[src/rtl/barrel_shifter_pipe.sv]
// Pipelined barrel shifter: one shift level per stage, valid/ready on both sides.
// Carry is resolved at entry from the original operand and rides with the beat.
module barrel_shifter_pipe #(
    parameter int WIDTH     = 8,
    parameter bit PIPELINED = 1'b1,
    localparam int SHW      = $clog2(WIDTH)
) (
    input  logic             clk,
    input  logic             rst_n,
    input  logic             in_valid,
    output logic             in_ready,
    input  logic [WIDTH-1:0] in_data,
    input  logic [SHW-1:0]   in_n,
    input  logic             in_lr,
    input  logic [1:0]       in_op,
    output logic             out_valid,
    input  logic             out_ready,
    output logic [WIDTH-1:0] out_data,
    output logic             out_carry
);

    function automatic logic [WIDTH-1:0] lvl(
        input logic [WIDTH-1:0] d,
        input int               s,
        input logic             lr,
        input logic [1:0]       op
    );
        logic [WIDTH-1:0] r;
        if (op == 2'b10) begin
            r = lr ? ((d << s) | (d >> (WIDTH - s)))
                   : ((d >> s) | (d << (WIDTH - s)));
        end else if (lr) begin
            r = d << s;
        end else if (op == 2'b01) begin
            // MSB is still the original sign at every level
            r = (d >> s) | (~({WIDTH{1'b1}} >> s) & {WIDTH{d[WIDTH-1]}});
        end else begin
            r = d >> s;
        end
        return r;
    endfunction

    logic           en;
    logic [SHW-1:0] cidx;
    logic           cin;

    assign en       = !out_valid || out_ready;
    assign in_ready = en;

    // left: bit WIDTH-n (== -n mod WIDTH); right: bit n-1
    assign cidx = in_lr ? (~in_n + SHW'(1)) : (in_n - SHW'(1));
    assign cin  = (in_n != '0) && in_data[cidx];

    logic [WIDTH-1:0] sd  [SHW+1];
    logic [SHW-1:0]   sn  [SHW+1];
    logic             slr [SHW+1];
    logic [1:0]       sop [SHW+1];
    logic             sc  [SHW+1];
    logic             sv  [SHW+1];

    assign sd[0]  = in_data;
    assign sn[0]  = in_n;
    assign slr[0] = in_lr;
    assign sop[0] = in_op;
    assign sc[0]  = cin;
    assign sv[0]  = in_valid;

    for (genvar k = 0; k < SHW; k++) begin : g_stage
        logic [WIDTH-1:0] nd;

        assign nd = sn[k][k] ? lvl(sd[k], 2 ** k, slr[k], sop[k])
                             : sd[k];

        if (PIPELINED || k == SHW - 1) begin : g_reg
            logic [WIDTH-1:0] q_d;
            logic [SHW-1:0]   q_n;
            logic             q_lr;
            logic [1:0]       q_op;
            logic             q_c;
            logic             q_v;

            always_ff @(posedge clk) begin
                if (!rst_n) begin
                    q_d  <= '0;
                    q_n  <= '0;
                    q_lr <= 1'b0;
                    q_op <= 2'b00;
                    q_c  <= 1'b0;
                    q_v  <= 1'b0;
                end else if (en) begin
                    q_d  <= nd;
                    q_n  <= sn[k];
                    q_lr <= slr[k];
                    q_op <= sop[k];
                    q_c  <= sc[k];
                    q_v  <= sv[k];
                end
            end

            assign sd[k+1]  = q_d;
            assign sn[k+1]  = q_n;
            assign slr[k+1] = q_lr;
            assign sop[k+1] = q_op;
            assign sc[k+1]  = q_c;
            assign sv[k+1]  = q_v;
        end else begin : g_comb
            assign sd[k+1]  = nd;
            assign sn[k+1]  = sn[k];
            assign slr[k+1] = slr[k];
            assign sop[k+1] = sop[k];
            assign sc[k+1]  = sc[k];
            assign sv[k+1]  = sv[k];
        end
    end

    assign out_data  = sd[SHW];
    assign out_carry = sc[SHW];
    assign out_valid = sv[SHW];

endmodule
[config.mk]
export PLATFORM = asap7
export DESIGN_NAME = barrel_shifter_pipe
export DESIGN_NICKNAME = d
export VERILOG_FILES = /design/src/rtl/barrel_shifter_pipe.sv
export SDC_FILE = /design/constraint.sdc
export NUM_CORES = 1
export LEC_CHECK = 0
export BUFFER_PORTS_ARGS = -buffer_cell BUFx2_ASAP7_75t_R
export CORE_UTILIZATION = 24
export CORNER = WC
export DETAILED_ROUTE_END_ITERATION = 16
export SLEW_MARGIN = 0
export SYNTH_ARGS = -nofsm -noshare
export SYNTH_HDL_FRONTEND = slang
export SYNTH_SLANG_ARGS = --single-unit
[constraint.sdc]
# times in ps, capacitances in fF
create_clock -name clk -period 895 [get_ports clk]
set_clock_uncertainty 10 [all_clocks]
set_input_delay 179 -clock clk [delete_from_list [all_inputs] [get_ports clk]]
set_output_delay 179 -clock clk [all_outputs]
set_load 2 [all_outputs]
[asap7_excerpts/config.mk]
# Excerpt of asap7/config.mk
# A value set with ?= is a default, which the design's own settings replace.
export DONT_USE_CELLS          = *x1p*_ASAP7* *xp*_ASAP7*
export DONT_USE_CELLS          += SDF* ICG*
export IO_PLACER_H             ?= M4
export IO_PLACER_V             ?= M5
export MIN_ROUTING_LAYER       ?= M2
export MIN_CLK_ROUTING_LAYER   ?= M4
export MAX_ROUTING_LAYER       ?= M7
[asap7_excerpts/tech.lef]
# Excerpt of asap7/lef/asap7_tech_1x_201209.lef
LAYER M1
  TYPE ROUTING ;
  DIRECTION VERTICAL ;
  PITCH 0.036 ;
  WIDTH 0.018 ;
END M1
LAYER M2
  TYPE ROUTING ;
  DIRECTION HORIZONTAL ;
  WIDTH 0.018 ;
  PITCH 0.045 0.036 ;
END M2
LAYER M3
  TYPE ROUTING ;
  DIRECTION VERTICAL ;
  PITCH 0.036 ;
  WIDTH 0.018 ;
END M3
LAYER M4
  TYPE ROUTING ;
  DIRECTION HORIZONTAL ;
  PITCH 0.048 ;
  WIDTH 0.024 ;
END M4
LAYER M5
  TYPE ROUTING ;
  DIRECTION VERTICAL ;
  PITCH 0.048 ;
  WIDTH 0.024 ;
END M5
LAYER M6
  TYPE ROUTING ;
  DIRECTION HORIZONTAL ;
  PITCH 0.064 ;
  WIDTH 0.032 ;
END M6
LAYER M7
  TYPE ROUTING ;
  DIRECTION VERTICAL ;
  PITCH 0.064 ;
  WIDTH 0.032 ;
  TYPE ROUTING ;
  DIRECTION VERTICAL ;
END M7
# Excerpt of asap7/lef/asap7sc7p5t_28_R_1x_220121a.lef
SITE asap7sc7p5t
  CLASS CORE ;
  SIZE 0.054 BY 0.270 ;
END asap7sc7p5t
[asap7_excerpts/setRC.tcl]
# Excerpt of asap7/setRC.tcl
# Resistance in kohm and capacitance in fF, per um of wire. Final timing uses extracted values instead.
set_layer_rc -layer M2 -resistance 4.62311E-02 -capacitance 1.84542E-01
set_layer_rc -layer M3 -resistance 3.63251E-02 -capacitance 1.53955E-01
set_layer_rc -layer M4 -resistance 2.03083E-02 -capacitance 1.89434E-01
set_layer_rc -layer M5 -resistance 1.93005E-02 -capacitance 1.71593E-01
set_layer_rc -layer M6 -resistance 1.18619E-02 -capacitance 1.76146E-01
set_layer_rc -layer M7 -resistance 1.25311E-02 -capacitance 1.47030E-01
set_wire_rc -signal -resistance 3.23151E-02 -capacitance 1.73323E-01
set_wire_rc -clock -resistance 5.13971E-02 -capacitance 1.44549E-01
[asap7_excerpts/cells.lib]
/* Parts of the Liberty data used for synthesis and timing (excerpt, values as in the source). It
   holds, for a selection of cell families, the type with the most total area after synthesis of the
   first run. It also covers part of the worst setup path after layout of the first run. Delay
   tables are given for some arcs of that path. All files have the units and conditions of the
   first. Everything else is left out. */
/* asap7/lib/NLDM/asap7sc7p5t_INVBUF_RVT_SS_nldm_220122.lib.gz */
library (asap7sc7p5t_INVBUF_RVT_SS_nldm_211120) {
  delay_model : table_lookup;
  capacitive_load_unit (1,ff);
  leakage_power_unit : "1pW";
  time_unit : "1ps";
  voltage_unit : "1V";
  nom_temperature : 100;
  nom_voltage : 0.63;
  operating_conditions (PVT_0P63V_100C) {
    process : 1;
    temperature : 100;
    voltage : 0.63;
  }
  lu_table_template (delay_template_7x7_x1) {
    variable_1 : input_net_transition;
    variable_2 : total_output_net_capacitance;
  }
  cell (BUFx2_ASAP7_75t_R) {
    area : 0.0729;
    leakage_power () {
      value : 1885.9;
    }
    pin (Y) {
      direction : output;
      function : "A";
      timing () {
        related_pin : "A";
        timing_sense : positive_unate;
        timing_type : combinational;
        cell_rise (delay_template_7x7_x1) {
          index_1 ("5, 10, 20, 40, 80, 160, 320");
          index_2 ("1.44, 2.88, 5.76, 11.52, 23.04, 46.08, 92.16");
          values ( \
            "24.4071, 29.7048, 39.3654, 58.0474, 95.0163, 168.819, 316.285", \
            "26.3042, 31.6256, 41.1868, 59.9505, 96.839, 170.67, 318.201", \
            "29.897, 35.1704, 44.8399, 63.53, 100.531, 174.337, 321.807", \
            "36.702, 41.9959, 51.6744, 70.2806, 107.291, 181.112, 328.579", \
            "46.8935, 52.3365, 62.1418, 80.8792, 117.768, 191.583, 339.081", \
            "60.9308, 66.7068, 76.5867, 95.437, 132.318, 205.994, 353.48", \
            "79.8397, 86.3696, 96.8407, 115.442, 152.355, 226.391, 373.977" \
          );
        }
      }
    }
    pin (A) {
      direction : input;
      capacitance : 0.5065;
    }
  }
  cell (INVx1_ASAP7_75t_R) {
    area : 0.04374;
    leakage_power () {
      value : 707.158;
    }
    pin (Y) {
      direction : output;
      function : "!A";
    }
    pin (A) {
      direction : input;
      capacitance : 0.578766;
    }
  }
}
/* asap7/lib/NLDM/asap7sc7p5t_OA_RVT_SS_nldm_211120.lib.gz */
library (asap7sc7p5t_OA_RVT_SS_nldm_211120) {
  cell (OA211x2_ASAP7_75t_R) {
    area : 0.11664;
    leakage_power () {
      value : 2244.72;
    }
    pin (Y) {
      direction : output;
      function : "(A1 * B * C) + (A2 * B * C)";
    }
    pin (A1) {
      direction : input;
      capacitance : 0.452518;
    }
    pin (A2) {
      direction : input;
      capacitance : 0.481403;
    }
    pin (B) {
      direction : input;
      capacitance : 0.364942;
    }
    pin (C) {
      direction : input;
      capacitance : 0.375156;
    }
  }
}
/* asap7/lib/NLDM/asap7sc7p5t_SEQ_RVT_SS_nldm_220123.lib */
library (asap7sc7p5t_SEQ_RVT_SS_nldm_220123) {
  cell (DFFHQNx1_ASAP7_75t_R) {
    area : 0.2916;
    leakage_power () {
      value : 3148.24;
    }
    pin (QN) {
      direction : output;
      function : "IQN";
    }
    pin (CLK) {
      direction : input;
      capacitance : 0.446638;
    }
    pin (D) {
      direction : input;
      capacitance : 0.524726;
    }
    ff (IQN,IQNN) {
      clocked_on : "CLK";
      next_state : "!D";
    }
  }
}
/* asap7/lib/NLDM/asap7sc7p5t_SIMPLE_RVT_SS_nldm_211120.lib.gz */
library (asap7sc7p5t_SIMPLE_RVT_SS_nldm_211120) {
  lu_table_template (delay_template_7x7_x1) {
    variable_1 : input_net_transition;
    variable_2 : total_output_net_capacitance;
  }
  cell (NAND2x1_ASAP7_75t_R) {
    area : 0.08748;
    leakage_power () {
      value : 1019.9;
    }
    pin (Y) {
      direction : output;
      function : "(!A) + (!B)";
    }
    pin (A) {
      direction : input;
      capacitance : 0.924899;
    }
    pin (B) {
      direction : input;
      capacitance : 0.924444;
    }
  }
  cell (NOR2x1_ASAP7_75t_R) {
    area : 0.08748;
    pin (Y) {
      direction : output;
      function : "(!A * !B)";
      timing () {
        related_pin : "B";
        timing_sense : negative_unate;
        timing_type : combinational;
        cell_fall (delay_template_7x7_x1) {
          index_1 ("5, 10, 20, 40, 80, 160, 320");
          index_2 ("0.72, 1.44, 2.88, 5.76, 11.52, 23.04, 46.08");
          values ( \
            "10.1934, 13.9223, 20.9734, 34.9962, 62.8774, 118.555, 229.875", \
            "11.8605, 15.5936, 22.746, 36.7519, 64.6009, 120.45, 231.687", \
            "15.4593, 19.281, 26.4083, 40.5106, 68.3756, 124.102, 235.211", \
            "20.5977, 25.8017, 33.9297, 48.0459, 75.9674, 131.651, 242.712", \
            "27.8939, 35.2207, 46.3748, 63.4005, 91.3216, 146.939, 257.706", \
            "38.4387, 48.4326, 64.1508, 87.6635, 122.453, 178.686, 287.481", \
            "53.7454, 67.3051, 89.0294, 120.683, 169.392, 239.551, 352.34" \
          );
        }
      }
    }
    pin (A) {
      direction : input;
      capacitance : 0.940205;
    }
    pin (B) {
      direction : input;
      capacitance : 0.955654;
    }
  }
}
# Yosys cells after proc, flatten, opt, wreduce, memory -nomap -nowiden
# Cells that the tools add are included.
# op_classes
add_sub_neg,2
magnitude_cmp,1
eq_ne,6
n_mux,17
n_bitwise,9
reduce_logical,4
# ops
operator,n
$mux W8,14
$or A4 B8 Y8,2
$or A6 B8 Y8,2
$or A7 B8 Y8,2
$or A8 B1 Y8,1
$or A8 B2 Y8,1
$eq A2 B1 Y1 const B,3
$eq A2 B2 Y1 const B,3
$lt A3 B4 Y1 const B,1
$add A3 B1 Y3 const B,1
$bmux W1 S3,1
$mux W3,1
$not A3 Y3,1
$reduce_bool A3 Y1,1
$sub A3 B1 Y3 const B,1
$logic_and A1 B1 Y1,1
$logic_not A1 Y1,1
$logic_or A1 B1 Y1,1
$mux W1,1
# word_totals
ff_bits,42
out_inout_bits,11
elab_cells,54

# Longest topological paths before layout
# Gate-level depths: netlist of the first run.
# logic_depth
word_depth,6
mapped_depth,8
depth_no_buf,5

# Worst setup path after synthesis of the first run
# No wires, ideal clock.
# synth_path
path_kind,input to output
start,in out_ready
end,out in_ready
arrival_ps,313.8
required_time_ps,706.0
setup_slack_ps,392.2
stages,4
n_path_buf,2
cell_sequence,NOR2x1 INVx1 BUFx3 BUFx3
# synth_between
elab_chain_len,1
# synth_rtl
element,line_no,text
"start, declared",17,"input logic out_ready,"
$logic_or A1 B1 Y1,47,assign en = !out_valid || out_ready;
"end, declared",11,"output logic in_ready,"
# Every way passes these cells.

# Worst setup path after layout of the first run
# Ends and elaborated chain as after synthesis.

# Cells and area after synthesis of the first run, for the excerpt's cell types
# synth_cell_usage
lib_cell,n,area_um2
DFFHQNx1,39,11.372
OA211x2,43,5.016
BUFx2,30,2.187
NAND2x1,25,2.187
INVx1,39,1.706
NOR2x1,11,0.962
types not in the excerpt (25),117,12.437
total,304,35.867

# Cell delays on the worst setup path of the routed design of the first run
# Extracted parasitics: loads include the wires, and delays are computed at the effective capacitance, not at the whole load.
# layout_launch
path_kind,input to output
port_arrival_ps,179.0
# layout_path_arcs
lib_cell,pins,edge_in_out,wire_delay_in_ps,input_transition_ps,fanout,load_fF,cell_delay_ps
BUFx2,A to Y,rise to rise,0.0,0.1,2,1.59,23.1
NOR2x1,B to Y,rise to fall,0.1,17.8,2,1.68,19.6
INVx2,A to Y,fall to rise,0.2,32.3,38,28.64,103.5
BUFx2,A to Y,rise to rise,5.7,220.0,1,2.11,70.8
# layout_path_end
arrival_ps,402.2
required_time_ps,706.0
setup_slack_ps,303.8

==> impl_metrics.csv, run 1 <==
group,metric,value,unit
setup_path,critPathKind,"in2out",
global_routing,grtUsagem3,7.53,%
yosys,synth_cells,304,
final_layout,drive_gt1_share,41.7,%
final_layout,fillers,653,
placement,portBuffers,28,
clock_tree,cts_root_buffer,"BUFx4",
power,power_density,2540,nW/um^2
setup_path,r2r.worst_path.cells,5,
run_status,status,"finished clean",
yosys,synth_xor_area_share,0.935,%
drt,drcViolationCount,0,
die,fp-row-count,44,
setup_path,reg2reg_to,"g_stage[1].g_reg.q_d[7]",
yosys,synth-adder-area-share,0,%
setup_path,cp_slowest_cell,"INVx2",
yosys,synthFlopType,"DFFHQNx1",
clock_tree,cts_resized,0,
global_routing,grt_max_degree,40,
setup_path,worstPathCellList,"BUFx2 -> NOR2x1 -> INVx2 -> BUFx2",
final_layout,layoutNonFillerInstCount,383,
clock_tree,cts_made_buffers,5,
clock_tree,cts_tree,"built",
drt,dr_total_vias,2476,
yosys,synth_area_per_cell,0.118,sq um
final_layout,final_core_util,26.0,%
placement,dp.cells,375,
sta,tightest_slew,230,ps
global_routing,busiest_layer,"M2",
yosys,ys_seq_area_share,31.7,%
yosys,synth_compound_area_share,30.1,%
setup_path,required,706,ps
clock_tree,hold_buffers,0,
drt,routedWlPerCell,1.68,um
sta,rsz0062_at_grt,"false",
die,ios,29,
clock_tree,htree_levels,2,
drt,wl_m3,308,um
setup_path,cp_common_cell,"BUFx2",
sta,setup_tns,0,ps
global_routing,grtUsagem2,9.10,%
yosys,ys_types,31,
sta,hold_viol,0,
setup_path,r2r-start,"g_stage[0].g_reg.q_lr",
die,die_area,202,sq um
yosys,yosysWarningCount,1,
die,die-height,14.2,um
setup_path,endpoint_kind,"primary output",
global_routing,grt_overflow,0,
yosys,synth-simple-area-share,20.9,%
yosys,syn_area,35.9,sq um
sta,fmax,1.69,GHz
drt,drtAntennaViolNets,0,
run,max_cap_violations,0,
drt,postRouteWirelength,644,um
setup_path,crit_path_start_kind,"primary input",
die,die_w,14.2,um
sta,setup_viol,0,
drt,drtIter0Drc,140,
die,start_util,24.8,%
clock_tree,cts.clk_slew.worst_paths,35,ps
yosys,synth_comb_area_leader,"compound AO/OA/AOI/OAI gates",
sta,period_share,66.1,%
global_routing,grt_pass1_wl,1.04,mm
sta,maxSlewViolCount,0,
global_routing,grt_usage,4.00,%
yosys,synth_fp_nets,322,
setup_path,crit_start,"out_ready",
power,p_leak,423,nW
drt,vias_per_cell,6.46,
setup_path,critPathArrivalTime,402,ps
sta,layout_min_cycle_time,591,ps
drt,firstDrtPassIters,4,
yosys,synth-async-reset-ratio,0,%
final_layout,area_growth,4.47,%
clock_tree,cts_setup_buffers,0,
setup_path,critPathMaxStageDelay,104,ps
clock_tree,clock_latency,81,ps
placement,hpwl,462,um
hold_path,min_path_type,"reg2reg",
sta,slew_headroom,28.2,%
drt,wl_m2,260,um
drt,wl_m4,60,um
setup_path,crit_path_end,"in_ready",
global_routing,gr-usage-m4,1.76,%
final_layout,n_antenna_cell,0,
final_layout,finalNetCount,312,
clock_tree,cts_max_path_buffers,2,
clock_tree,clkSinkCount,39,
power,ir_worst_vdd,0.621,mV
setup_path,reg2reg_slack,456,ps
yosys,ys_ff_latch,39,
global_routing,grt_pass1_vias,2270,
placement,gp_congestion,0.532,
die,core,144,sq um
setup_path,path_max_fanout,38,
area by class of cell:
cell class                      count  area, sq um  share of cell area (%)
Clock buffer                        7        0.831                    2.22
Clock inverter                      1       0.0729                   0.195
Inverter                           41         1.88                    5.02
Multi-Input combinational cell    178         18.6                    49.7
Sequential cell                    39         11.4                    30.4
Tap cell                           88         2.57                    6.85
Timing Repair Buffer               29         2.11                    5.64
worst max-delay path: cells and delay by family:
family,cells,cell delay [ps]
buffers and inverters,3,197
and+or+nand+nor,1,20
cell usage in the layout, fill, tap and decap left out, types with 6 or more instances in the layout:
master    Yosys  layout
NOR2x1       11      11
INVx1        39      38
AND3x1        6       6
OA21x2       13      13
DFFHQNx1     39      39
OA211x2      43      43
AO21x1       13      13
BUFx2        30      29
NAND2x1      25      25
AND2x2       18      18
OR4x1         7       7
OR3x1        10      10
logic make-up (layout without fill, tap and decap cells):
family | after synthesis | count (layout)
compound gates | 92 | 92
buf+inv | 87 | 78
simple gates | 84 | 84
flops | 39 | 39
xor+xnor | 2 | 2
Yosys cell counts (4+ instances only):
master     n  area, sq um
BUFx2     30         2.19
OAI21x1    5        0.583
OR3x1     10        0.875
OR2x2      5        0.437
AO221x1    5        0.729
DFFHQNx1  39         11.4
AOI21x1    4        0.467
AO21x1    13         1.14
AOI211x1   5        0.875
OR4x1      7        0.714
BUFx6f     6        0.875
AND3x1     6        0.525
NOR2x1    11        0.962
OA211x2   43         5.02
BUFx3      8        0.700
OA21x2    13         1.33
NAND2x1   25         2.19
AND2x2    18         1.57
INVx1     39         1.71
per-layer routing:
metal / up-vias / share of wire, %
M1: 997 / -
M7: - / 0
M6: 0 / 0.16
M2: 1336 / 40
M3: 121 / 48
M4: 20 / 9.3
M5: 2 / 1.9
per-stage QoR:
stage / instance area, sq um / setup WS, ps / hold WS, ps / power (W)
6_report: 37.5 / 304 / 74.4 / 0.0000951
5_1_grt: 37.5 / 286 / 77.3 / 0.0000978
4_1_cts: 37.5 / 299 / 74.6 / 0.0000956
3_5_place_dp: 36.6 / 299 / 74.1 / 0.0000698
3_3_place_gp: 36.6 / 300 / 72.9 / 0.0000696
2_1_floorplan: 35.9 / 392 / 69.5 / 0.0000687
sequential cells by signal (all words and copies together) (netlist names):
name / flops
g_stage.g_reg.q_c: 2
g_stage.g_reg.q_d: 16
g_stage.g_reg.q_lr: 2
g_stage.g_reg.q_n: 3
g_stage.g_reg.q_op: 4
g_stage.g_reg.q_v: 2
out_carry: 1
out_data: 8
out_valid: 1
how the worst min path moves through the flow:
stage / end / slack, ps / depth (start not counted) / startpoint
floorplan: out_valid / 70 / 1 / g_stage[1].g_reg.q_v
CTS: out_valid / 75 / 1 / g_stage[1].g_reg.q_v
finish: out_valid / 74 / 1 / g_stage[1].g_reg.q_v
detailed placement: out_valid / 74 / 1 / g_stage[1].g_reg.q_v
global route: out_valid / 77 / 1 / g_stage[1].g_reg.q_v
global placement: out_valid / 73 / 1 / g_stage[1].g_reg.q_v
where the power goes:
part	total (W)	switching [W]	internal (W)
Sequential	0.0000472	0.00000268	0.0000444
Combinational	0.0000210	0.00000955	0.0000111
Clock	0.0000269	0.0000134	0.0000135
Note: power is estimated with default switching activity, not from simulation.
==> inputs of run 2 (changes only) <==
==> constraint.sdc (replaced) <==
# times in ps, capacitances in fF
create_clock -name clk -period 590 [get_ports clk]
set_clock_uncertainty 10 [all_clocks]
set_input_delay 118 -clock clk [delete_from_list [all_inputs] [get_ports clk]]
set_output_delay 118 -clock clk [all_outputs]
set_load 2 [all_outputs]
==> run 2 against run 1 <==
Net effect: largest power group unchanged; wire length is 4.3% lower; cell count is 0.52% higher; critical path type is now reg2out; register-to-register slack worse by 260 ps; highest routed layer is now M5; hold slack worse by 1.3 ps; sequential cell count stayed put; sequential power is 51% higher; count of clock-buffer cells in the layout is 1 higher; global-route usage is 0.11 points lower.
==> impl_metrics.csv, run 2 (same netlist as run 1, synthesis figures left out) <==
group,metric,value,unit
sta,period_share,75.4,%
setup_path,critPathKind,"reg2out",
power,power_density,4100,nW/um^2
setup_path,reg2reg_to,"out_data[2]",
final_layout,finalNetCount,314,
setup_path,crit_path_start_kind,"flop",
hold_path,hold_start,"g_stage[1].g_reg.q_v",
hold_path,min_path_type,"reg2reg",
global_routing,grt_overflow,0,
clock_tree,htree_levels,2,
placement,pre_cts_ws,118,ps
die,ios,29,
clock_tree,cts_root_buffer,"BUFx4",
clock_tree,cts_resized,0,
drt,routedWlPerCell,1.60,um
final_layout,area_growth,5.81,%
sta,setup_tns,0,ps
sta,fmax,2.25,GHz
sta,tightest_slew,222,ps
sta,setup_viol,0,
setup_path,endpoint_kind,"primary output",
sta,rsz0062_at_grt,"false",
die,fp-row-count,44,
final_layout,regMostFlops,"g_stage.g_reg.q_d",
final_layout,layout.cells.most_common,"OA211x2",
die,core,144,sq um
setup_path,reg2reg_slack,200,ps
clock_tree,cts_max_path_buffers,2,
clock_tree,clock_latency,81,ps
global_routing,grt_usage,3.89,%
drt,firstDrtPassIters,3,
setup_path,required,462,ps
die,die_w,14.2,um
sta,holdWs,73.0,ps
placement,gp_congestion,0.525,
die,start_util,24.8,%
drt,drtIter0Drc,115,
final_layout,n_antenna_cell,0,
setup_path,path_max_fanout,17,
placement,hpwl,460,um
drt,vias_per_cell,6.29,
drt,postRouteWirelength,616,um
power,ir_worst_vdd,0.962,mV
setup_path,critPathArrivalTime,317,ps
placement,portBuffers,28,
run,max_cap_violations,0,
power,fin_total_pwr,0.000155,W
clock_tree,cts_made_buffers,5,
clock_tree,cts_setup_buffers,0,
clock_tree,clkSinkCount,39,
drt,drtAntennaViolNets,0,
global_routing,grt_pass1_vias,2220,
drt,dr_total_vias,2422,
final_layout,layout_common_cells,"OA211x2 (43), DFFHQNx1 (39), INVx1 (38), BUFx2 (31), NAND2x1 (25)",
sta,finalWorstSetupSlack,145,ps
final_layout,largest_reg_flops,16,
final_layout,drive_gt1_share,42.1,%
setup_path,r2r.worst_path.cells,4,
die,die-height,14.2,um
global_routing,grt_max_degree,40,
clock_tree,cts.clk_slew.worst_paths,36,ps
power,p_leak,434,nW
die,die_area,202,sq um
sta,slew_headroom,30.7,%
run_status,status,"finished clean",
sta,layout_min_cycle_time,445,ps
global_routing,grt_pass1_wl,1.02,mm
hold_path,worstHoldEndpoint,"out_valid",
setup_path,r2r-start,"out_valid",
hold_path,whs_path_depth,1,
clock_tree,cts_tree,"built",
drt,drcViolationCount,0,
sta,maxSlewViolCount,0,
clock_tree,hold_buffers,0,
sta,hold_viol,0,
[run 2: changes by cell type in the layout (fill, tap and decap cells not counted)]
cell	delta
BUFx2	+2
BUFx24	+1
BUFx3	+1
BUFx4f	-1
INVx3	-1
[run 2: cell type report]
cell class                      count  area (sq um)
Clock buffer                        8          1.22
Fill cell                         635           106
Inverter                           41          1.88
Multi-Input combinational cell    178          18.6
Sequential cell                    39          11.4
Tap cell                           88          2.57
Timing Repair Buffer               31          2.27
[run 2: report_power, final]
group	switching (W)	internal, W	total, W
Sequential	0.00000369	0.0000674	0.0000712
Clock	0.0000202	0.0000321	0.0000523
Combinational	0.0000147	0.0000169	0.0000319
[run 2: metrics by stage]
stage	cells	area (sq um)	util (%)
6_report	385	38.0	26.3
2_1_floorplan	304	35.9	-
3_5_place_dp	377	36.7	25.4
3_3_place_gp	377	36.7	25.4
5_1_grt	385	38.0	26.3
4_1_cts	385	38.0	26.3
[run 2: how the worst max path moves through the flow]
stage / cells after the start / end / start
finish: 3 / in_ready / out_valid
detailed placement: 6 / g_stage[0].g_reg.q_c / in_lr
floorplan: 4 / in_ready / out_ready
CTS: 3 / in_ready / out_valid
global route: 3 / in_ready / out_valid
global placement: 6 / g_stage[0].g_reg.q_c / in_lr
[run 2: metal layers]
metal	GRT usage [%]	vias to the layer above	wire length [um]
M7	0	-	0
M6	0	0	0
M5	1.07	0	12
M4	1.68	12	53
M3	7.28	103	287
M2	8.97	1306	263
M1	-	1001	-
[run 2: worst max-delay path, stage by stage (launching register included)]
cell and delay (ps):
DFFHQNx1 93, NOR2x1 32, INVx2 54, BUFx2 54
